[src/rtl/pc_fetch.sv]
// pc_fetch: RV32I fetch stage. It holds the PC, drives the instruction-memory handshake and owns the IF/ID register.
// Optional macro FETCH_MISALIGN_EN adds MisalignD_o and passes PCTargetE_i through unmasked.
module pc_fetch #(
  parameter int                    DATA_WIDTH   = 32,
  parameter logic [DATA_WIDTH-1:0] RESET_VECTOR = 32'h0000_0000
) (
  input  logic                  clk_i,
  input  logic                  rst_i,
  input  logic                  PCSrcE_i,
  input  logic [DATA_WIDTH-1:0] PCTargetE_i,
  input  logic [DATA_WIDTH-1:0] PCPlus4F_i,
  input  logic                  StallF_i,
  input  logic                  StallD_i,
  input  logic                  FlushD_i,
  output logic [DATA_WIDTH-1:0] PCF_o,
  output logic                  IMemReq_o,
  output logic [DATA_WIDTH-1:0] IMemAddr_o,
  input  logic                  IMemReady_i,
  input  logic [DATA_WIDTH-1:0] IMemRData_i,
  output logic [DATA_WIDTH-1:0] InstrD_o,
  output logic [DATA_WIDTH-1:0] PCD_o,
  output logic [DATA_WIDTH-1:0] PCPlus4D_o,
  output logic                  ValidD_o,
  output logic                  FetchBusy_o
`ifdef FETCH_MISALIGN_EN
  ,
  output logic                  MisalignD_o
`endif
);

  // state | meaning
  // FETCH | request at PC; accept, redirect or capture into the hold buffer
  // DROP  | wrong-path request outstanding; its response is discarded
  // HOLD  | word parked in the hold buffer while StallF is asserted
  typedef enum logic [1:0] {S_FETCH, S_DROP, S_HOLD} state_t;

  localparam logic [DATA_WIDTH-1:0] NOP = DATA_WIDTH'(32'h0000_0013);

  state_t                r_state;
  logic [DATA_WIDTH-1:0] r_pc;
  logic [DATA_WIDTH-1:0] r_hold;
  logic [DATA_WIDTH-1:0] r_redir;
  logic [DATA_WIDTH-1:0] r_instrd;
  logic [DATA_WIDTH-1:0] r_pcd;
  logic [DATA_WIDTH-1:0] r_pc4d;
  logic                  r_validd;

  logic [DATA_WIDTH-1:0] w_target;
  logic                  w_req;
  logic                  w_hs;
  logic                  w_deliver;
  logic [DATA_WIDTH-1:0] w_dlv_instr;

`ifdef FETCH_MISALIGN_EN
  logic r_misd;
  assign w_target    = PCTargetE_i;
  assign MisalignD_o = r_misd;
`else
  assign w_target = PCTargetE_i & ~DATA_WIDTH'(3);
`endif

  // The request is held low during reset even though the state is already FETCH.
  assign w_req       = (r_state != S_HOLD) && !rst_i;
  assign w_hs        = w_req && IMemReady_i;
  assign w_deliver   = !PCSrcE_i && !StallF_i &&
                       (((r_state == S_FETCH) && w_hs) || (r_state == S_HOLD));
  assign w_dlv_instr = (r_state == S_HOLD) ? r_hold : IMemRData_i;

  assign PCF_o       = r_pc;
  assign IMemReq_o   = w_req;
  assign IMemAddr_o  = r_pc;
  assign FetchBusy_o = w_req && !IMemReady_i;
  assign InstrD_o    = r_instrd;
  assign PCD_o       = r_pcd;
  assign PCPlus4D_o  = r_pc4d;
  assign ValidD_o    = r_validd;

  always_ff @(posedge clk_i or posedge rst_i) begin
    if (rst_i) begin
      r_state <= S_FETCH;
      r_pc    <= RESET_VECTOR;
      r_hold  <= '0;
      r_redir <= '0;
    end else begin
      case (r_state)
        S_FETCH: begin
          if (w_hs) begin
            if (PCSrcE_i) begin
              r_pc <= w_target;
            end else if (!StallF_i) begin
              r_pc <= PCPlus4F_i;
            end else begin
              r_hold  <= IMemRData_i;
              r_state <= S_HOLD;
            end
          end else if (PCSrcE_i) begin
            r_redir <= w_target;
            r_state <= S_DROP;
          end
        end
        S_DROP: begin
          if (w_hs) begin
            r_pc    <= PCSrcE_i ? w_target : r_redir;
            r_state <= S_FETCH;
          end else if (PCSrcE_i) begin
            r_redir <= w_target;
          end
        end
        S_HOLD: begin
          if (PCSrcE_i) begin
            r_pc    <= w_target;
            r_state <= S_FETCH;
          end else if (!StallF_i) begin
            r_pc    <= PCPlus4F_i;
            r_state <= S_FETCH;
          end
        end
        default: r_state <= S_FETCH;
      endcase
    end
  end

  always_ff @(posedge clk_i or posedge rst_i) begin
    if (rst_i) begin
      r_instrd <= NOP;
      r_pcd    <= '0;
      r_pc4d   <= '0;
      r_validd <= 1'b0;
`ifdef FETCH_MISALIGN_EN
      r_misd   <= 1'b0;
`endif
    end else if (FlushD_i) begin
      r_instrd <= NOP;
      r_validd <= 1'b0;
`ifdef FETCH_MISALIGN_EN
      r_misd   <= 1'b0;
`endif
    end else if (StallD_i) begin
      r_instrd <= r_instrd;
    end else if (w_deliver) begin
      r_instrd <= w_dlv_instr;
      r_pcd    <= r_pc;
      r_pc4d   <= PCPlus4F_i;
      r_validd <= 1'b1;
`ifdef FETCH_MISALIGN_EN
      r_misd   <= |r_pc[1:0];
`endif
    end else begin
      r_instrd <= NOP;
      r_validd <= 1'b0;
`ifdef FETCH_MISALIGN_EN
      r_misd   <= 1'b0;
`endif
    end
  end

endmodule

[config.mk]
export PLATFORM = ihp-sg13g2
export DESIGN_NAME = pc_fetch
export DESIGN_NICKNAME = d
export VERILOG_FILES = /design/src/rtl/pc_fetch.sv
export SDC_FILE = /design/constraint.sdc
export NUM_CORES = 1
export LEC_CHECK = 0
export BUFFER_PORTS_ARGS = -buffer_cell sg13g2_buf_2
export CAP_MARGIN = 20
export CORE_MARGIN = 17
export CORE_UTILIZATION = 45
export CTS_CLUSTER_DIAMETER = 120
export DETAILED_ROUTE_END_ITERATION = 16
export GPL_ROUTABILITY_DRIVEN = 0
export PLACE_DENSITY = 0.78
export RECOVER_POWER = 100
export SKIP_LAST_GASP = 1
export SYNTH_ARGS = -nofsm -noshare
export SYNTH_HDL_FRONTEND = slang
export SYNTH_SLANG_ARGS = --single-unit
[constraint.sdc]
create_clock -name clk_i -period 4.8 [get_ports clk_i]
set_input_delay 0.72 -clock clk_i [delete_from_list [all_inputs] [get_ports clk_i]]
set_output_delay 0.72 -clock clk_i [all_outputs]
set_load 0.01 [all_outputs]
### After elaboration in Yosys (flattened, before gate mapping)

Cells that the tools add are included.

* register bits after elaboration: 195

* mux-type cells: 21
* bitwise gates (word level): 4
* reductions and logical operators: 19
* equality and inequality tests: 10

Operators with widths (count)
* two-way mux 32 bit: 9
* case mux 32 bit (3 select lines): 1
* two-way mux 2 bit: 7
* inequality test 3 bit (second input constant): 4
* logical AND 1 bit: 6
* inequality test 2 bit (second input constant): 3
* case mux 2 bit (3 select lines): 1
* AND reduction 3 bit: 2
* AND reduction 5 bit: 1
* zero test 1 bit: 4
* NOT 1 bit: 4
* AND reduction 4 bit: 1
* two-way mux 1 bit: 3
* nonzero test 3 bit: 1
* equality test 2 x 1 -> 1 bit (second input constant): 1
* equality test 2 bit (second input constant): 1
* zero test 2 bit: 1
* inequality test 2 x 1 -> 1 bit (second input constant): 1
* AND reduction 2 bit: 1
* OR reduction 2 bit: 1
* logical OR 1 bit: 1

### Depth between registers and ports, before layout

Gate-level depths: netlist of the first run.

* depth after elaboration: 9
* gate-level depth with buffers: 7
* depth with buffers taken out: 4

### Least setup slack after synthesis of the first run

Ideal clock, no wire load.

* kind: input to output
* start point: in rst_i
* end point: out FetchBusy_o
* stages on the path: 1
* arrival: 0.870 ns
* setup slack: 3.210 ns
* cell sequence: nor3_1

* longest elaborated chain between the ends: 3

RTL lines
* from (decl): RTL line 8 `input logic rst_i,`
* zero test 1 bit (no line)
* logical AND 1 bit: RTL line 63 `assign w_req = (r_state != S_HOLD) && !rst_i;`
* logical AND 1 bit: RTL line 72 `assign FetchBusy_o = w_req && !IMemReady_i;`
* to (decl): RTL line 24 `output logic FetchBusy_o`

No other way between the ends.

### Final worst setup path of the first run

* start point: in PCSrcE_i
* end point: reg r_pcd[21] (netlist: PCD_o[21])

* longest elaborated chain between the ends: 4

RTL lines
* from (decl): RTL line 9 `input logic PCSrcE_i,`
* zero test 1 bit: RTL line 65 `assign w_deliver = !PCSrcE_i && !StallF_i &&`
* logical AND 1 bit (2 in a row): RTL line 65
* AND reduction 3 bit (no line)
* to (signal assigned): RTL line 142 `r_pcd <= r_pc;`
* to (decl): RTL line 44 `logic [DATA_WIDTH-1:0] r_pcd;`

No other way between the ends.
A chain may end at the register's enable or synchronous reset.

==> impl_results.md, run 1 <==
* Syn_nets at 751
* Seq cells post-synth at 195
* Status: finished with violations
* H-tree depth at 5
* Later-pin clock latency in the skew report at 0.37 ns
* Share of cells above drive strength 1 at 0.1530
* Via count at between 5k and 6k
* Critical Path RT at between 5 and 6 ns
* Min Tclk post-route at 2.045 ns
* Nets@finish at 1,063
* Crit path launch type: input pin
* CP max stage delay at 0.32 ns
* Pint at 0.003817 W
* Switch share at 0.1781
* Worst Path Max Fanout at 8
* Worst-Margin Slew at approximately 0.33 ns
* Deepest clock path buffer count at 3
* Class of the worst hold path: register to register
* Initial DRC count at 199
* I/O Buffers at 263
* Fmax at 489.0 MHz
* TritonCTS clock tree: done
* Post-Syn Area at 0.01602 mm^2
* Clock-pin slew on the worst setup and hold paths at 0.03 ns
* Cell breakdown of the critical path: buf_1 -> nor2_1 -> and3_1 -> buf_1 -> buf_1 -> buf_1 -> mux2_1
* Vias in the first global route at roughly 6.4k
* RSZ-0062 raised after global routing: false
* Most frequent cell after synthesis: mux2_1
* Area Growth Syn to Fin at 18.88%
* TNS Setup at 0 ns
* Most numerous cell on the critical path: buf_1
* Mean Syn Cell Area at about 25 um^2
* Rows at 49
* Synth area leader: dfrbpq_1
* Sink Count at roughly 200
* Final period utilization at 0.4260
* Post-synth top area share at 0.5962
* Simple logic cell fraction of the synthesized area at 0.04631
* Slowest cell on the critical path: and3_1
* Crit. End Element: register
* Slew Viols, Final at 0
* Power Density at about 240 mW/mm^2
* Dominant cells by area after synthesis: dfrbpq_1, mux2_1, buf_16
* # setup viols final at 0
* Switching pwr at 0.0008275 W
* Yosys warning count at 1
* Power share of the combinational group at 0.108
* Initial core utilization at 0.4598
* Metal4 WL at roughly 26 um
* Total Power at 0.004646 W
* Leakage at 1121 nW
* Synth cell types at 23
* Die area at 0.04959 mm^2
* # IOs at ~270
* Largest family of logic cells by synthesized area: multiplexers
* Failing checks: fanout limit
* Seq/Total Area, Yosys at 0.5962
* Slew margin rel. at 0.8687
* WL/cell at ~33 um
* DP HPWL at approximately 25 mm
* DRT Pass-1 Iters at 4
* Max-fanout violation count at 1
* Die span in x at 222.7 um
* Mapped Cells at 648
* Routed wire length at 31.34 mm
* Antenna viol nets, final at 0
* Via density at 5.878
* Mux cell area share after synthesis at 0.2503
* Hold Buf Count CTS at 0
* Largest delay share family, worst path: buffers and inverters
* Root Buffer: buf_8
* Initial antenna violation count at 0
* Synth top cells by count: mux2_1, dfrbpq_1, buf_1, nand2_1, o21ai_1
* Crit path kind: input pin to register
* DIE HEIGHT at ~220 um
* Clock Power Share at 0.318
* Routed wire length on Metal3 at 15.36 mm
* DRC Markers at 0
* Buf+Inv Stages, Crit Path at 4
* Reg power frac at 0.573
* # Post-CTS Setup Buffers at 0
* Core region area at 0.03485 mm^2
* Global-route wire length before repair at ~47 mm
* Diodes inserted at 0
* Post-CTS resize count at 0
* GRT Resource Usage Total at 0.08260
* WL Metal2 at 15.96 mm
* Final hold viol count at 0
* VDD IR-drop max at 2.650 mV
* Total grt overflow at 0
* N_taps at 0
* Largest net degree at the start of global routing at 17
* CTS buffer count at 49
* Post-synthesis xor/xnor area fraction at 0
* Worst Skew at between 0.006 and 0.007 ns
* Most used DFF post-synth: dfrbpq_1
* CP Data Arrival Time at 2.29 ns
* Max-cap violations at 0
* Compound-gate portion of the synthesized area at 0.03646
-- layer usage --
layer | vias up | share of wire | GRT usage
Metal1 | 3007 | - | -
Metal2 | 2632 | 0.51 | 0.1905
Metal3 | 10 | 0.49 | 0.1441
Metal4 | 0 | 0.00083 | 0
Metal5 | - | 0 | 0
-- power groups by stage --
| stage | logic [W] | clock network (W) | registers, W |
|---|---|---|---|
| 5_1_grt | 0.000550 | 0.00156 | 0.00269 |
| 2_1_floorplan | 0.000309 | 0 | 0.00270 |
| 3_3_place_gp | 0.000547 | 0 | 0.00268 |
| 6_report | 0.000504 | 0.00148 | 0.00266 |
| 4_1_cts | 0.000560 | 0.00149 | 0.00267 |
| 3_5_place_dp | 0.000558 | 0 | 0.00269 |
-- cells in the final DEF (no fill, tap or decap), drive strengths merged, types with 2 or more instances in the layout --
master,n
buf,387
mux2,221
dfrbpq,195
nand2,36
o21ai,32
a21oi,31
and2,30
inv,7
nor2b,6
nand2b,5
nor2,4
nor3,2
nand3,2
-- path summary, 6_finish.rpt --
kind                            startpoint             end  slack, ns  cells after the start
worst max-delay path              PCSrcE_i       PCD_o[21]       2.76                      7
worst min-delay path            r_redir[0]      r_redir[0]       0.27                      1
worst max register to register  r_state[0]       PCD_o[21]       3.12                      6
worst min register to register  r_redir[0]      r_redir[0]       0.27                      1
max in group asynchronous            rst_i  PCPlus4D_o[12]       2.87                      7
min in group asynchronous            rst_i       r_hold[2]       0.75                      2
-- flip-flops by register name (all words and copies together), names as in the netlist --
name and flops:
IMemAddr_o 32, InstrD_o 32, PCD_o 32, PCPlus4D_o 32, r_hold 32, r_redir 32
r_state 2, ValidD_o 1
-- stage by stage --
stage	worst slack, ns	util	cells	hold WS (ns)	cell area [um^2]
after floorplan	0.5650	-	648	0.2559	16020
after global placement	2.434	0.5119	909	0.2651	17840
after detailed placement	2.399	0.5119	909	0.2685	17840
after CTS	2.792	0.5556	961	0.2747	19360
after global routing	2.612	0.5465	961	0.2955	19050
final	2.755	0.5465	961	0.2723	19050
-- cell families after synthesis --
kind of cell,count (synthesis)
muxes,221
DFF,195
and+or+nand+nor,87
buffers and inverters,81
AOI/OAI and AO/OA,64
-- layout make-up --
class	count	area [um^2]
repair buffers	338	2629
multi-input cells	372	5323
fillers	1871	15800
flip-flops and latches	195	9553
inverters	4	21.77
clock buffers	49	1504
clock inverters	3	16.33
No activity file was read; power rests on OpenSTA's default activity.
==> run 2, diff against run 1 <==
==> constraint.sdc (replaced) <==
create_clock -name clk_i -period 2.1 [get_ports clk_i]
set_input_delay 0.315 -clock clk_i [delete_from_list [all_inputs] [get_ports clk_i]]
set_output_delay 0.315 -clock clk_i [all_outputs]
set_load 0.01 [all_outputs]
==> impl_results.md, run 2 (synthesized netlist as in run 1, its figures left out) <==
* Status: finished with violations
* Failing checks: fanout limit
* DRT Pass-1 Iters at 4
* Initial DRC count at 219
* WHS Endpoint: r_hold[15]
* Max-fanout violation count at 1
* Fmax at 637.0 MHz
* Final hold viol count at 0
* Pint at 0.008731 W
* Hold path start: IMemRData_i[15]
* Root Buffer: buf_8
* Clock-pin slew on the worst setup and hold paths at 0.03 ns
* Slew Viols, Final at 0
* Final period utilization at 0.7475
* Reg power frac at 0.572
* Clock Power Share at 0.318
* DP HPWL at 25.41 mm
* R2R Path End: IMemAddr_o[28]
* Switch share at 0.1794
* Power Density at 555.9 mW/mm^2
* Core region area at 0.03485 mm^2
* # fillers at 1,904
* WL/cell at roughly 33 um
* Cell breakdown of the critical path: nor2b_1 -> buf_1 -> mux2_1 -> mux2_1 -> mux2_1
* CTS buffer count at 49
* Post-Place Cells at just over 900
* VDD IR-drop max at 6.104 mV
* Via count at 5,697
* Setup ws final at ~0.53 ns
* Via density at 5.855
* Later-pin clock latency in the skew report at 0.37 ns
* RSZ-0062 raised after global routing: false
* Global-route wire length before repair at 47.85 mm
* Total grt overflow at 0
* Post-CTS resize count at 0
* Switching pwr at between 0.0015 and 0.002 W
* Sink Count at 195
* H-tree depth at 5
* Vias in the first global route at around 6.4k
* Initial antenna violation count at 0
* Worst Skew at approximately 0.0058 ns
* Slew margin rel. at 0.8005
* Worst-Margin Slew at between 0.5 and 0.6 ns
* Min Tclk post-route at 1.570 ns
* # IOs at ~270
* R2R Path Start: r_state[0]
* Class of the worst hold path: input pin to register
* Deepest clock path buffer count at 3
* Reg2reg path depth at 5
* Crit path launch type: register
* Die span in x at 222.7 um
* Share of cells above drive strength 1 at 0.1552
* CP Data Arrival Time at 1.83 ns
* Power share of the combinational group at 0.109
* Antenna viol nets, final at 0
* Slowest cell on the critical path: nor2b_1
* TritonCTS clock tree: done
* Most frequent cells in the layout: buf_1, mux2_1, dfrbpq_1, buf_2, nand2_1
* TNS Setup at 0 ns
* Worst slack, placed at 0.3820 ns
* Routed wire length at 31.93 mm
* Area Growth Syn to Fin at 19.47%
* Worst Path Max Fanout at 8
* N_taps at 0
* Leakage at approximately 1100 nW
* Hold Buf Count CTS at 0
* Diodes inserted at 0
* Max-cap violations at 0
* Post-Layout Cell Count at 973
* Initial core utilization at 0.4598
* Crit. End Element: register
* Rows at 49
* Critical Path RT at 2.36 ns
* Reg-to-reg slack, setup at 0.53 ns
* Commonest non-fill, non-tap cell in the layout: buf_1
* Worst hold stages at 2
* Die area at slightly below 0.05 mm^2
* DRC Markers at 0
* GRT Resource Usage Total at 0.08460
* Crit path kind: register to register
* # Post-CTS Setup Buffers at 0
* I/O Buffers at between 200 and 300
* # setup viols final at 0
* Most numerous cell on the critical path: mux2_1
* DIE HEIGHT at 222.7 um
* Largest net degree at the start of global routing at 17
* CP max stage delay at 0.44 ns
* Nets@finish at 1,075
==> run 2: changes by cell type in the layout (fill, tap and decap cells not counted), sizes merged <==
cell  before  now
buf      387  399
==> run 2: layout make-up <==
type / count / area (um^2) / area share
clock buffer: 49 / 1504 / 0.07858
clock inverter: 3 / 16.33 / 0.0008531
inverter: 4 / 21.77 / 0.001137
multi-input combinational: 372 / 5323 / 0.2781
sequential: 195 / 9553 / 0.4991
timing repair buffer: 350 / 2723 / 0.1423
==> run 2: metal layers <==
layer   routed length, um  global-route usage
Metal2              16450              0.2002
Metal3              15370              0.1436
Metal4                102                   0
Metal5                  0                   0
==> run 2: through the flow <==
stage	instance area, um^2	hold slack [ns]	total power [W]	util
6_report	19140	0.1397	0.01064	0.5493
5_1_grt	19140	0.1045	0.01099	0.5493
4_1_cts	19480	0.09387	0.01081	0.5590
3_5_place_dp	17960	0.2680	0.007424	0.5154
3_3_place_gp	17960	0.2657	0.007386	0.5154
2_1_floorplan	16030	0.2559	0.006835	-
==> run 2: power groups by stage <==
stage / combinational (W) / clock, W / sequential [W]
after floorplan: 0.000706 / 0 / 0.00613
after global placement: 0.00126 / 0 / 0.00613
after detailed placement: 0.00129 / 0 / 0.00614
after CTS: 0.00129 / 0.00342 / 0.00611
after global routing: 0.00126 / 0.00358 / 0.00615
final: 0.00116 / 0.00339 / 0.00609
==> run 2: worst max path at each step <==
| stage | start | end | slack, ns | cells after the start |
|---|---|---|---|---|
| after floorplan | rst_i | IMemAddr_o[0] | 0.72 | 1 |
| after global placement | rst_i | IMemAddr_o[9] | 0.41 | 7 |
| after detailed placement | rst_i | IMemAddr_o[7] | 0.38 | 7 |
| after CTS | r_state[0] | IMemAddr_o[4] | 0.54 | 5 |
| after global routing | r_state[0] | IMemAddr_o[27] | 0.39 | 5 |
| final | r_state[0] | IMemAddr_o[28] | 0.53 | 5 |
==> run 2: worst max-delay path, delay by kind of cell (launching register included) <==
family,cells,cell delay [ns]
buffers and inverters,1,0.34
AND/OR/NAND/NOR,1,0.44
multiplexers,3,0.46
flip-flops,1,0.21
==> run 3, diff against run 2 <==
--- a/config.mk
+++ b/config.mk
@@ -12,7 +12,7 @@
 export CTS_CLUSTER_DIAMETER = 120
 export DETAILED_ROUTE_END_ITERATION = 16
 export GPL_ROUTABILITY_DRIVEN = 0
-export PLACE_DENSITY = 0.78
+export PLACE_DENSITY = 0.81
 export RECOVER_POWER = 100
 export SKIP_LAST_GASP = 1
 export SYNTH_ARGS = -nofsm -noshare
==> constraint.sdc (replaced) <==
create_clock -name clk_i -period 1.3 [get_ports clk_i]
set_input_delay 0.195 -clock clk_i [delete_from_list [all_inputs] [get_ports clk_i]]
set_output_delay 0.195 -clock clk_i [all_outputs]
set_load 0.01 [all_outputs]
==> impl_results.md, run 3 (synthesized netlist as in run 1, its figures left out) <==
* Worst hold stages at 2
* Total grt overflow at 0
* TNS Setup at 0 ns
* Routed wire length at 34.27 mm
* Sink Count at 195
* Slew Viols, Final at 0
* CP max stage delay at 0.24 ns
* Vias in the first global route at 6,545
* WL/cell at approximately 33 um
* Routed wire length on Metal3 at 15.66 mm
* Final Cell Area at around 0.02 mm^2
* WHS Endpoint: r_hold[23]
* H-tree depth at 5
* Slowest cell on the critical path: and3_1
* Initial antenna violation count at 0
* VDD IR-drop max at slightly above 20 mV
* Leakage at between 1000 and 1500 nW
* Metal3 Usage GRT at 0.1441
* Max-cap violations at 0
* Reg-to-reg slack, setup at 0.08 ns
* Setup ws final at between 0.08 and 0.09 ns
* Failing checks: fanout limit
* Most used routing layer: Metal2
* Final period utilization at 0.9354
* # setup viols final at 0
* Reg2reg path depth at 5
* Status: finished with violations
* RSZ-0062 raised after global routing: false
* Metal4 WL at 357 um
* GR Util Metal4 at 0.0005320
* Max-fanout violation count at 1
* DIE HEIGHT at ~220 um
* Critical Path RT at 1.56 ns
* Crit path kind: register to register
* Min Tclk post-route at roughly 1.2 ns
* Commonest non-fill, non-tap cell in the layout: buf_1
* Placement-stage cell area at 0.01850 mm^2
* Worst hold margin at 0.02684 ns
* Later-pin clock latency in the skew report at 0.38 ns
* Antenna viol nets, final at 0
* Fmax at 822.4 MHz
* R2R Path Start: r_state[0]
* Crit path launch type: register
* Initial core utilization at 0.4598
* Worst Skew at ~0.02 ns
* DRT Pass-1 Iters at 4
* DP HPWL at roughly 26 mm
* Rows at 49
* Clock-pin slew on the worst setup and hold paths at 0.03 ns
* Final hold viol count at 0
* Power Density at slightly below 900 mW/mm^2
* TritonCTS clock tree: done
* Nets@finish at 1,130
* CTS buffer count at 49
* CP Launch Point: r_state[0]
* WL Metal2 at roughly 18 mm
* Worst-Margin Slew at 0.3332 ns
* Slew margin rel. at 0.8671
* # IOs at 266
* Grt Metal2 use at 0.2031
* Post-Layout Cell Count at 1,028
* Largest delay share family, worst path: simple AND/OR/NAND/NOR gates
* Post-Place Cells at 944
* R2R Path End: PCPlus4D_o[25]
* Cell breakdown of the critical path: nor2_1 -> and3_1 -> buf_8 -> buf_1 -> mux2_1
* Buf+Inv Stages, Crit Path at 2
* I/O Buffers at 263
* Core region area at 0.03485 mm^2
* Largest net degree at the start of global routing at 17
* Diodes inserted at 0
* Die span in x at 222.7 um
* Via density at about 5.9
* Root Buffer: buf_8
* CP Data Arrival Time at 1.47 ns
* Die area at 0.04959 mm^2
* Worst slack, placed at just over 0.008 ns
* Most frequent cells in the layout: buf_1, mux2_1, dfrbpq_1, buf_2, buf_8
* Hold path start: IMemRData_i[23]
* Global-route wire length before repair at 48.69 mm
* Share of cells above drive strength 1 at 0.1809
* Via count at 6,053
* Crit. End Element: register
* N_taps at 0
* Worst Path Max Fanout at 8
* DRC Markers at 0
* Initial DRC count at 261
* Deepest clock path buffer count at 3
* GRT Resource Usage Total at 0.08549
* Area Growth Syn to Fin at 24.86%
* Class of the worst hold path: input pin to register
run 3: cell count changes in the layout (fill, tap and decap cells not counted):
cell / previous run / this run
nand2_2: 0 / 1
buf_4: 0 / 3
nand2_1: 36 / 35
buf_1: 249 / 239
buf_2: 101 / 125
dlygate4sd3_1: 0 / 31
buf_8: 33 / 40
run 3: repair_timing:
action | CTS | global route
hold buffers | 1 | 30
endpoints found under the hold margin | 1 | 30
resized for setup | 1 | 0
endpoints found under the setup margin | 2 | 2
setup buffers | 0 | 1
run 3: worst max path at each step:
| stage | slack [ns] | depth (start not counted) | to |
|---|---|---|---|
| 6_report | 0.08 | 5 | PCPlus4D_o[25] |
| 5_1_grt | 0.03 | 5 | PCD_o[25] |
| 2_1_floorplan | 0.04 | 1 | IMemAddr_o[0] |
| 3_3_place_gp | 0.02 | 7 | r_redir[26] |
| 3_5_place_dp | 0.008 | 7 | r_redir[20] |
| 4_1_cts | 0.002 | 4 | FetchBusy_o |
run 3: metrics by stage:
step           power [W]    util
2_1_floorplan    0.01104       -
3_3_place_gp     0.01197  0.5306
3_5_place_dp     0.01205  0.5308
4_1_cts          0.01753  0.5750
5_1_grt          0.01788  0.5740
6_report         0.01734  0.5740
run 3: area by class of cell:
type,instances,area (um^2)
clock inverters,3,16.33
multi-input cells,372,5327
inverters,4,21.77
fillers,1765,14850
clock buffers,49,1504
flip-flops and latches,195,9553
repair buffers,405,3583
run 3: worst reg2reg max path: cells and delay by family, from the launching register on:
kind                   cells  stage delay [ns]
AND/OR/NAND/NOR            2             0.41
buffers and inverters      2             0.29
flip-flops                 1             0.20
multiplexers               1             0.20
run 3: report_power, final:
part           switching, W  internal (W)
combinational      0.000889       0.00111
sequential         0.000428       0.00941
clock               0.00183       0.00366
total               0.00315        0.0142
run 3: routing by layer:
layer   up-vias  share of wire
Metal1     3144              -
Metal2     2845           0.53
Metal3       64           0.46
Metal4        0          0.010
Metal5        -              0
